===== config.mk =====
export PLATFORM = ihp-sg13g2
export DESIGN_NAME = toy_bpu_ras_filter
export DESIGN_NICKNAME = d
export VERILOG_FILES = /design/src/rtl/toy_pack.sv /design/src/rtl/toy_bpu_ras_filter_pick.sv /design/src/rtl/toy_bpu_ras_filter.sv
export SDC_FILE = /design/constraint.sdc
export NUM_CORES = 1
export LEC_CHECK = 0
export BUFFER_PORTS_ARGS = -buffer_cell sg13g2_buf_4
export CAP_MARGIN = 10
export CORE_MARGIN = 20
export CORE_UTILIZATION = 50
export DETAILED_ROUTE_END_ITERATION = 6
export GPL_ROUTABILITY_DRIVEN = 0
export PLACE_DENSITY = 0.78
export SYNTH_ARGS = -nofsm -noshare
export SYNTH_HDL_FRONTEND = slang
export SYNTH_SLANG_ARGS = --single-unit

===== constraint.sdc =====
create_clock -name clk -period 2.78 [get_ports clk]
set_clock_uncertainty 0.15 [all_clocks]
set_input_delay 0.417 -clock clk [delete_from_list [all_inputs] [get_ports clk]]
set_output_delay 0.417 -clock clk [all_outputs]
set_load 0.02 [all_outputs]

===== src/rtl/toy_pack.sv =====
`default_nettype none
// ============================================================================
// Package : toy_pack
// Brief   : Shared BPU payload types for the RAS filter and the RAS itself.
// Rev     : 1.0 - initial release
// ============================================================================
package toy_pack;

  localparam int ADDR_WIDTH  = 32;
  localparam int FETCH_SLOTS = 8;
  localparam int SLOT_W      = $clog2(FETCH_SLOTS);

  typedef struct packed {
    logic [ADDR_WIDTH-1:0]  pc;
    logic [ADDR_WIDTH-1:0]  pred_pc;
    logic [ADDR_WIDTH-1:0]  tgt_pc;
    logic [SLOT_W-1:0]      offset;
    logic [1:0]             inst_type;
    logic                   taken;
    logic                   is_cext;
    logic                   carry;
  } ras_pkg;

  typedef struct packed {
    logic [ADDR_WIDTH-1:0]  pc;
    logic [ADDR_WIDTH-1:0]  pred_pc;
    logic [ADDR_WIDTH-1:0]  tgt_pc;
    logic                   taken;
    logic [SLOT_W-1:0]      taken_slot;
    logic                   carry;
    logic [FETCH_SLOTS-1:0] slot_vld;
    logic [FETCH_SLOTS-1:0] slot_call;
    logic [FETCH_SLOTS-1:0] slot_ret;
    logic [FETCH_SLOTS-1:0] slot_cext;
  } ras_blk_pkg;

  typedef enum logic [0:0] {
    RF_IDLE  = 1'b0,
    RF_DRAIN = 1'b1
  } ras_filt_state_e;

endpackage
`default_nettype wire


===== src/rtl/toy_bpu_ras_filter_pick.sv =====
`default_nettype none
// ============================================================================
// Module : toy_bpu_ras_filter_pick
// Brief  : Lowest-set-bit priority encoder with one-hot and single-bit flag.
// Rev    : 1.0 - initial release
// ============================================================================
module toy_bpu_ras_filter_pick #(
  parameter int N = 8,
  parameter int W = $clog2(N)
) (
  input  logic [N-1:0] req_i,
  output logic [W-1:0] idx_o,
  output logic [N-1:0] onehot_o,
  output logic         only_one_o
);

  always_comb begin
    idx_o = '0;
    for (int i = N - 1; i >= 0; i--) begin
      if (req_i[i]) idx_o = W'(i);
    end
  end

  // Two's-complement trick isolates the lowest set bit.
  assign onehot_o   = req_i & (~req_i + N'(1));
  assign only_one_o = (req_i != '0) && ((req_i & (req_i - N'(1))) == '0);

endmodule
`default_nettype wire


===== src/rtl/toy_bpu_ras_filter.sv =====
`default_nettype none
// ============================================================================
// Module : toy_bpu_ras_filter
// Brief  : Scans a predicted fetch block for call/ret slots and emits them
//          oldest first, one per cycle, toward the RAS.
// Rev    : 1.0 - initial release
// ============================================================================
module toy_bpu_ras_filter #(
  parameter int FETCH_SLOTS = toy_pack::FETCH_SLOTS,
  parameter int SLOT_W      = $clog2(FETCH_SLOTS)
) (
  input  logic                clk,
  input  logic                rst_n,
  input  logic                pred_vld,
  output logic                pred_rdy,
  input  toy_pack::ras_blk_pkg pred_pld,
  input  logic                fe_ctrl_flush,
  output logic                filter_vld,
  output toy_pack::ras_pkg    filter_pld
);

  localparam int AW = toy_pack::ADDR_WIDTH;

  toy_pack::ras_filt_state_e state_q, state_d;
  logic [FETCH_SLOTS-1:0]    mask_q, mask_d;
  toy_pack::ras_blk_pkg      blk_q, blk_d;

  logic [FETCH_SLOTS-1:0]    limit;
  logic [FETCH_SLOTS-1:0]    cand;
  logic [SLOT_W-1:0]         pick_idx;
  logic [FETCH_SLOTS-1:0]    pick_onehot;
  logic                      pick_only_one;
  logic                      accept;
  logic [AW-1:0]             slot_pc;

  toy_bpu_ras_filter_pick #(
    .N (FETCH_SLOTS),
    .W (SLOT_W)
  ) u_pick (
    .req_i      (mask_q),
    .idx_o      (pick_idx),
    .onehot_o   (pick_onehot),
    .only_one_o (pick_only_one)
  );

  // Slots past the predicted-taken slot are never executed.
  always_comb begin
    limit = '0;
    for (int i = 0; i < FETCH_SLOTS; i++) begin
      limit[i] = !pred_pld.taken || (i <= int'(pred_pld.taken_slot));
    end
  end

  assign cand     = pred_pld.slot_vld & (pred_pld.slot_call | pred_pld.slot_ret) & limit;
  assign pred_rdy = !fe_ctrl_flush && ((mask_q == '0) || pick_only_one);
  assign accept   = pred_vld && pred_rdy;

  always_comb begin
    state_d    = state_q;
    mask_d     = mask_q;
    blk_d      = blk_q;
    filter_vld = 1'b0;
    case (state_q)
      toy_pack::RF_IDLE: begin
        if (accept && (cand != '0)) state_d = toy_pack::RF_DRAIN;
      end
      toy_pack::RF_DRAIN: begin
        filter_vld = 1'b1;
        mask_d     = mask_q & ~pick_onehot;
        if (pick_only_one) begin
          state_d = (accept && (cand != '0)) ? toy_pack::RF_DRAIN : toy_pack::RF_IDLE;
        end
      end
      default: state_d = toy_pack::RF_IDLE;
    endcase
    if (accept) begin
      blk_d  = pred_pld;
      mask_d = cand;
    end
    if (fe_ctrl_flush) begin
      mask_d  = '0;
      state_d = toy_pack::RF_IDLE;
    end
  end

  always_ff @(posedge clk or negedge rst_n) begin
    if (!rst_n) begin
      state_q <= toy_pack::RF_IDLE;
      mask_q  <= '0;
    end else begin
      state_q <= state_d;
      mask_q  <= mask_d;
    end
  end

  always_ff @(posedge clk) begin
    blk_q <= blk_d;
  end

  assign slot_pc = blk_q.pc + {{(AW-SLOT_W-1){1'b0}}, pick_idx, 1'b0};

  always_comb begin
    filter_pld           = '0;
    filter_pld.pc        = slot_pc;
    filter_pld.pred_pc   = blk_q.pred_pc;
    filter_pld.offset    = pick_idx;
    filter_pld.inst_type = {blk_q.slot_ret[pick_idx], blk_q.slot_call[pick_idx]};
    filter_pld.is_cext   = blk_q.slot_cext[pick_idx];
    filter_pld.taken     = blk_q.taken && (pick_idx == blk_q.taken_slot);
    filter_pld.carry     = blk_q.carry;
    filter_pld.tgt_pc    = filter_pld.taken ? blk_q.tgt_pc
                         : slot_pc + (filter_pld.is_cext ? AW'(2) : AW'(4));
  end

endmodule
`default_nettype wire

* After elaboration in Yosys (flattened, before gate mapping) *
Cells that the tools add are included.

storage, ports and cells
  bits in read-only memories = 0
  memories kept = 0
  RAM bits = 0
  bits of input ports = 137
  register bits = 134
  latch bits = 0
  word-level logic and storage cells = 77
  output and inout bits = 106

cells by class
  shifts and indexed selects = 0
  divide/modulo/power cells = 0
  magnitude comparators = 8
  multiplexer cells = 24
  bitwise logic cells = 9
  $add $sub $neg = 4
  multipliers = 0
  equality and inequality tests = 1
  reduce and logical (&&, ||, !) cells = 20

operator list
  kind                 count
  $and 8x8->8          5
  $add 32x3->32        1
  $add 32x4->32        1
  $mux 32              1
  $mux 3               9
  $mux 8               3
  $logic_not 8->1      2
  $not 8->8            2
  $reduce_bool 8->1    2
  $le 3x3->1 const A   4
  $bmux 1 s3           3
  $add 8x1->8 const B  1
  $logic_or 1x1->1     8
  $or 8x8->8           1
  $sub 8x1->8 const B  1
  $mux 1               7
  $le 2x3->1 const A   2
  $logic_and 1x1->1    5
  $lt 3x4->1 const B   1
  $eq 3x3->1           1
  $le 1x3->1 const A   1
  $reduce_bool 3->1    1
  $logic_not 1->1      2
  $pmux 1 s2           1
  $not 1->1            1

* Depth between registers and ports, before layout *
Gate-level depths: netlist (run 1).

  depth in word-level cells = 13
  depth in mapped cells = 15
  gate-level depth less buffers = 10

* Hierarchy *
A second synthesis (run 1) with hierarchy kept.

second synthesis, totals
  cells, all modules = 809
  area total of the unflattened synthesis = 14322.7 um^2

modules (own cells, without submodules)
  module                   times used  seq. area each (um^2)  area each (um^2)  cells an instance
  toy_bpu_ras_filter       1           6564.5                 13959.9           769
  toy_bpu_ras_filter_pick  1           0.0                    362.8             40

* Worst setup path after synthesis (run 1) *
Ideal clock, no wire load.

  path type = reg-to-output
  start point = reg mask_q[1]
  end point = out filter_pld[39] in the netlist's numbering
  cell stages (with the launch flop) = 15
  data required time = 2.213 ns
  path buffers = 5
  path slack = 0.054 ns
  arrival = 2.159 ns
  cells stage by stage = dfrbpq_1 -> buf_8 -> nor4_2 -> and2_1 -> buf_2 -> a221oi_1 -> buf_2 -> nor4_2 -> and3_1 -> buf_4 -> xnor2_1 -> and4_1 -> buf_2 -> a221oi_1 -> nor4_2

RTL lines
  element                   RTL line                  source
  start: declaration        toy_bpu_ras_filter.sv:25  logic [FETCH_SLOTS-1:0] mask_q, mask_d;
  start signal: assignment  toy_bpu_ras_filter.sv:92  mask_q <= mask_d;
  end: declaration          toy_bpu_ras_filter.sv:19  output toy_pack::ras_pkg filter_pld

==> results of run 1 <==
## area by class of cell
class                   instances  share of cell area (%)
clock buffers                  49                    7.45
inverters                      25                   0.683
multi-input cells             491                    30.9
flip-flops and latches        134                    32.6
tie cells                     125                    4.49
clock inverters                 6                   0.162
repair buffers                375                    23.8
## cell usage after synthesis, types with 5 or more instances
| library cell | count |
|---|---|
| a21o_1 | 6 |
| a21oi_1 | 35 |
| a221oi_1 | 6 |
| a22oi_1 | 6 |
| and2_1 | 17 |
| and3_1 | 8 |
| and4_1 | 6 |
| buf_1 | 74 |
| buf_2 | 8 |
| dfrbpq_1 | 134 |
| inv_1 | 25 |
| mux2_1 | 120 |
| mux4_1 | 5 |
| nand2_1 | 71 |
| nand3_1 | 12 |
| nor2_1 | 36 |
| nor3_1 | 7 |
| nor4_2 | 5 |
| o21ai_1 | 59 |
| or2_1 | 5 |
| or4_1 | 5 |
| xnor2_1 | 39 |
| xor2_1 | 20 |
## state kept, by name (all words and copies together), names as in the netlist
name / flops
state_q: 1
filter_pld: 33
mask_q: 8
blk_q: 92
## power breakdown
| part | switching [mW] | internal [mW] |
|---|---|---|
| Sequential | 0.158 | 2.97 |
| Clock | 0.703 | 1.71 |
| Combinational | 0.736 | 0.846 |
| Total | 1.60 | 5.53 |
## logic make-up (layout without fill, tap and decap cells)
kind of cell	Yosys count	count (layout)	share of synthesized area [%]
compound gates	113	113	8.11
xor+xnor	59	59	6.34
buf+inv	113	455	6.30
flops	134	134	48.6
mux	125	125	17.5
other cells	1	125	0.0537
simple gates	194	194	13.0
## critical path: cells and delay by family (launching register included)
family / cells / cell delay, ns
flip-flops: 1 / 0.19
multiplexers: 1 / 0.29
AND/OR/NAND/NOR: 5 / 0.54
buffers and inverters: 5 / 0.51
AO/OA/AOI/OAI: 4 / 0.57
## how the worst max path moves through the flow
stage | startpoint | to
3_5_place_dp | mask_q[7] | filter_pld[39]
2_1_floorplan | mask_q[1] | filter_pld[39]
4_1_cts | mask_q[1] | filter_pld[39]
3_3_place_gp | mask_q[7] | filter_pld[39]
6_report | mask_q[7] | filter_pld[37]
5_1_grt | mask_q[2] | filter_pld[37]
## metrics by stage
stage                     power, mW  cell area (um^2)  utilization [%]  worst slack [ns]  instances
after floorplan                3.92             14400                -            0.0543        863
after global placement         4.59             17700             68.0            0.0818       1082
after detailed placement       4.61             17700             68.0           0.00637       1082
after CTS                      7.10             19800             76.0            -0.149       1185
after global routing           7.39             20200             77.5            -0.379       1205
final                          7.13             20200             77.5            -0.245       1205
## what timing repair did
action,in CTS,in global routing
endpoints found under the setup margin,36,43
pin swaps,36,46
hold buffers,0,0
setup buffers,50,28
gates resized for setup,45,45
## routing by layer
layer	vias to the layer above	track usage [%]	routed length [um]
Metal2	2811	27.6	18800
Metal5	-	0	0
Metal1	3429	-	-
Metal4	0	0.0211	960
Metal3	148	15.4	13500
==> results.md, run 1 <==
- Status: finished, violations left
- Failing checks: fanout limit, setup timing
- Max Root-Sink Buffers: 3
- Slowest CP cell: mux4_1
- Startpoint Class: flop
- Post-synth top area cell: dfrbpq_1
- Worst r2r path cells: 11
- Worst skew pair latency: 0.37 ns
- Initial Util: 51.8%
- Final WS setup: -0.245 ns
- 1st-iter DRT viols: 322
- Maximum clock rate: 331 MHz
- Area Overhead vs Synth: 49.6%
- FF+latch count, synth: 134
- Min cycle time layout: 3.02 ns
- Io pins: 243
- Synth area leaders: dfrbpq_1, mux2_1, xnor2_1
- Diodes inserted: 0
- Post-DP HPWL: 26100 um
- Worst VDD drop: 7.88 mV
- Maxcap violations: 0
- Post-Syn Instances: 739
- Vias in the first global route: 6766
- Num CTS Buffers: 49
- Post-synthesis cell type count: 35
- Final WL: 33300 um
- Least-Margin Pin Slew: 0.266 ns
- CP endpoint kind: output pin
- Internal reg-to-reg setup slack: 0.37 ns
- Area of the multi-input gates: 6240 um^2
- Clock sinks: 134
- Total die area: 41800 um^2
- Avg Cell Area, Syn: 18.3 um^2
- H-tree levels: 5
- Sequential Area: 6580 um^2
- RSZ-0062 raised after global routing: true
- Ys flop type: dfrbpq_1
- Die Height: 204 um
- Largest net degree at the start of global routing: 17
- Share of cells above drive strength 1: 32.1%
- Worst Path Max Fanout: 6
- CTS tree: built
- Hold/Removal Path Class: primary input to flop
- Critical path, cell by cell: nor2b_2 -> o21ai_1 -> buf_2 -> buf_2 -> a21oi_2 -> mux4_1 -> a221oi_1 -> or3_2 -> nor3_2 -> buf_2 -> a22oi_1 -> buf_1 -> nand3_1 -> nand4_1 -> buf_4
- Hold Path Stages: 3
- First-pass GRT wire length: 48700 um
- Core region area: 26100 um^2
- Reg-to-reg endpoint: blk_q[116]
- Total track usage: 10.4%
- Final Hold Viols: 0
- Pins Over Slew Limit: 0
- PortBufs: 242
- Drt pass-1 iters: 4
- # rows: 42
- Leak Pwr: 553 nW
- Critical path arrival: 2.46 ns
- Routed len/inst: 27.6 um
- Hold WS: 0.0614 ns
- Hold EP: blk_q[40]
- Max-fanout violation count: 1
- Most common cell after layout, fill and taps aside: buf_4
- # DRC: 0
- Worst slew margin: 89.4%
- Vias: 6388
- Die width: 204 um
- Yosys top cell area share: 48.6%
- Critical R2R Launch: mask_q[3]
- Initial antenna violation count: 0
- CP most frequent cell: buf_2
- GRT overflow: 0
- CP Class: flop to output pin
- Routed Antenna Nets: 0
- Post-synthesis sequential area ratio: 48.6%
- Pwr/cell area: 353 nW/um^2
- Post-DR vias/cell: 5.30
- Mapped cell area: 13500 um^2
- Number of fill cells: 1078
- Hold_sp: pred_pld[40]
- CTS Root Cell: buf_8
- Critical Path RT: 2.21 ns
- Reg clk slew, reported paths: 0.03 ns
- Most frequent cells in the layout: buf_4, dfrbpq_1, tiehi, mux2_1, buf_1
- Final Net Count: 1338
- Setup TNS: -4.28 ns
- Slowest Stage Delay on Critical Path: 0.29 ns
- TAP cells: 0
- Yosys Warn Count: 1
- Final setup fails: 29
- Final clock period utilization by the worst path: 109%
No activity file was read; power rests on OpenSTA's default activity.
==> inputs of run 2 (changes only) <==
- CORE_UTILIZATION: 50 -> 49
- PLACE_DENSITY: 0.78 -> 0.79
- SYNTH_HIERARCHICAL: default -> 1
- clock period: 2.78 -> 2.75 ns (I/O delays scaled with it)
==> run 2 against run 1 <==
Net effect:
- the flow still finishes with violations (fanout limit, setup timing)
- via count is 12% higher
- non-clock buffer count is 32 higher
- flip-flop and latch count stayed put
- global-route usage hardly changed
- clock power hardly changed
- final cell count is 6.8% higher
- wire length is 6.6% higher
- largest power group unchanged
==> results.md, run 2 <==
- CTS tree: built
- Sequential Area: 6570 um^2 (-0.17%)
- Vias: 7163 (+12%)
- Total track usage: 10.4% (about the same)
- Routed wl Metal3: 15500 um (+15%)
- Post-synth top area cell: dfrbpq_1
- Avg Cell Area, Syn: 17.7 um^2 (-3.1%)
- Hold WS: 0.0286 ns (-0.0329 ns)
- Final clock period utilization by the worst path: 113%
- CTS Root Cell: buf_8
- Metal2 WL: 18700 um (-0.51%)
- Most frequent cell after synthesis: dfrbpq_1
- Metal2 Track Usage GR: 25.8% (-1.8 points)
- Largest net degree at the start of global routing: 17 (unchanged)
- Compound-cell area share of the yosys netlist: 7.82% (-0.30 points)
- Max Root-Sink Buffers: 3 (unchanged)
- Pins Over Slew Limit: 0 (unchanged)
- GRT overflow: 0 (unchanged)
- Pre-CTS WS: -0.140 ns (-0.147 ns)
- Metal4 GRT Util: 0.446% (+0.43 points)
- Drt pass-1 iters: 4 (unchanged)
- Post-DR vias/cell: 5.57 (+5.0%)
- First-pass GRT wire length: 53300 um (+9.5%)
- Final WL: 35500 um (+6.6%)
- Die width: 211 um (+3.2%)
- Routed len/inst: 27.6 um (-0.18%)
- Number of fill cells: 1182 (+9.6%)
- Synth top cells by count: dfrbpq_1, mux2_1, buf_1
- Largest delay share family, worst path: simple AND/OR/NAND/NOR gates
- Max reg flops: 92 (unchanged)
- Least-Margin Pin Slew: 0.269 ns (+0.00285 ns)
- Initial Util: 50.5% (-1.3 points)
- Critical Path Source: mask_q[0]
- Clock sinks: 134 (unchanged)
- Share of cells above drive strength 1: 31.2% (-0.88 points)
- # rows: 44 (+4.8%)
- Status: finished, violations left
- Slowest CP cell: or4_1
- Critical path, cell by cell: or4_1 -> a21oi_2 -> buf_2 -> buf_8 -> o21ai_1 -> buf_4 -> or3_1 -> or3_1 -> xnor2_1 -> nor4_2 -> buf_2 -> buf_1 -> and4_1 -> a221oi_1 -> buf_4
- Non-filler cells, final: 1287 (+6.8%)
- Leak Pwr: 646 nW (+17%)
- TAP cells: 0 (unchanged)
- Maximum clock rate: 322 MHz
- Critical R2R Launch: mask_q[0]
- Core region area: 28300 um^2 (+8.7%)
- Post-synthesis mux area share: 17.0% (-0.50 points)
- Worst slew margin: 89.3% (-0.11 points)
- Pwr/cell area: 425 nW/um^2 (+21%)
- Hold buffers post-CTS: 0 (unchanged)
- Ys flop type: dfrbpq_1
- Worst VDD drop: 11.6 mV (+48%)
- Worst Path Max Fanout: 6 (unchanged)
- Diodes inserted: 0 (unchanged)
- Routed Antenna Nets: 0 (unchanged)
- Mapped cell area: 14300 um^2 (+6.1%)
- Post-Syn Instances: 809 (+9.5%)
- Hold/Removal Path Class: primary input to flop
- Slowest Stage Delay on Critical Path: 0.23 ns (-0.06 ns)
- Final Hold Viols: 0 (unchanged)
- Area Overhead vs Synth: 47.6%
- Total die area: 44500 um^2 (+6.6%)
- FF+latch count, synth: 134 (unchanged)
- 1st-iter DRT viols: 407 (+26%)
- Post-synthesis sequential area ratio: 45.8% (-2.8 points)
- Internal reg-to-reg setup slack: 0.41 ns (+0.04 ns)
- Worst path buffer plus inverter count: 6 (+1)
- Metal3 usage: 16.5% (+1.1 points)
- Top reg by flops: blk_q
- Failing checks: fanout limit, setup timing
- CP endpoint kind: output pin
- Yosys top cell area share: 45.8% (-2.8 points)
- Simple-Gate Fraction of Synth Area: 16.1% (+3.0 points)
- Vias in the first global route: 7385 (+9.1%)
- Area of the multi-input gates: 6850 um^2 (+9.9%)
- Critical path arrival: 2.54 ns (+0.08 ns)
- Critical Path RT: 2.19 ns (-0.02 ns)
- CP Class: flop to output pin
- Most frequent cells in the layout: buf_4, dfrbpq_1, tiehi, mux2_1, buf_1
- Io pins: 243 (unchanged)
- Post-synthesis cell type count: 36 (+2.9%)
- Placed cells: 1170 (+8.1%)
- Die Height: 211 um (+3.2%)
- Min cycle time layout: 3.10 ns
- Setup TNS: -8.25 ns (-3.98 ns)
- Initial antenna violation count: 0 (unchanged)
- # DRC: 0 (unchanged)
- Max-fanout violation count: 1 (unchanged)
- Largest family of logic cells by synthesized area: multiplexers
- Metal4 wire length: 1200 um (+25%)
- Grt peak-use layer: Metal2
- RSZ-0062 raised after global routing: true
- Maxcap violations: 0 (unchanged)
- PortBufs: 242 (unchanged)
- H-tree levels: 5 (unchanged)
- Final WS setup: -0.352 ns (-0.107 ns)
- Worst skew pair latency: 0.37 ns (about the same)
- Post-DP HPWL: 27800 um (+6.4%)
- Final setup fails: 37 (+28%)
- XOR/XNOR Fraction of Synth Area: 5.37% (-0.97 points)
- Reg clk slew, reported paths: 0.02 ns (about the same)
- Synth area leaders: dfrbpq_1, mux2_1, buf_1
- Num CTS Buffers: 49 (unchanged)
- Hold_sp: fe_ctrl_flush
- Yosys Warn Count: 4 (+3)
- Startpoint Class: flop
- Final Net Count: 1420 (+6.1%)
- Most common cell after layout, fill and taps aside: buf_4
-- run 2: changes by cell type after synthesis, sizes merged, moves of 7 or more --
cell	before	now
nand3	12	37
nand4	2	17
buf	88	108
nand2	71	64
nor4	9	18
nor2	37	47
o21ai	59	42
-- run 2: path summary, 6_finish.rpt --
| kind | to | cells after the start |
|---|---|---|
| setup / recovery | filter_pld[39] | 15 |
| hold / removal | state_q | 2 |
| setup reg to reg | blk_q[40] | 11 |
| hold reg to reg | blk_q[34] | 2 |
| max in group asynchronous | mask_q[0] | 2 |
| min in group asynchronous | state_q | 1 |
-- run 2: repair_timing --
item / CTS / global route
resized for setup: 56 / 45
endpoints found under the hold margin: 0 / 0
setup buffers: 37 / 32
pin swaps: 40 / 30
setup endpoints to repair: 55 / 52
-- run 2: layout make-up --
type	instances	area share, %
multi-input cells	542	32.4
flip-flops and latches	134	31.1
clock buffers	49	7.12
inverters	24	0.670
tie cells	125	4.29
repair buffers	407	24.3
clock inverters	6	0.155
-- run 2: power breakdown --
group          internal (mW)  switching [mW]
combinational           1.53            1.36
sequential              3.37           0.292
clock                   1.73           0.711
total                   6.63            2.36
-- run 2: per-layer routing --
layer | vias to the layer above | part of all wire [%]
Metal1 | 3731 | -
Metal2 | 3249 | 53
Metal3 | 179 | 44
Metal4 | 4 | 3.4
Metal5 | - | 0.079
-- run 2: metrics by stage --
stage          power [mW]  instance area (um^2)  utilization, %
2_1_floorplan        5.18                 15200               -
3_3_place_gp         6.26                 18600            65.6
3_5_place_dp         6.32                 18600            65.6
4_1_cts              8.89                 20700            73.0
5_1_grt              9.39                 21100            74.6
6_report             8.99                 21100            74.6
-- run 2: worst register-to-register path, stage by stage (launching register included) --
cell,delay [ns]
dfrbpq_1,0.17
or4_1,0.23
buf_1,0.13
o21ai_1,0.11
nand3b_1,0.10
a22oi_1,0.12
a21oi_1,0.08
nor2_1,0.14
and2_1,0.29
buf_1,0.27
buf_1,0.23
mux2_1,0.20
-- run 2: kinds of logic after synthesis --
kind of cell,count (synthesis)
xor gates and xnor gates,53
AOI/OAI and AO/OA,111
other,1
buffers and inverters,132
DFF,134
muxes,129
and+or+nand+nor,249
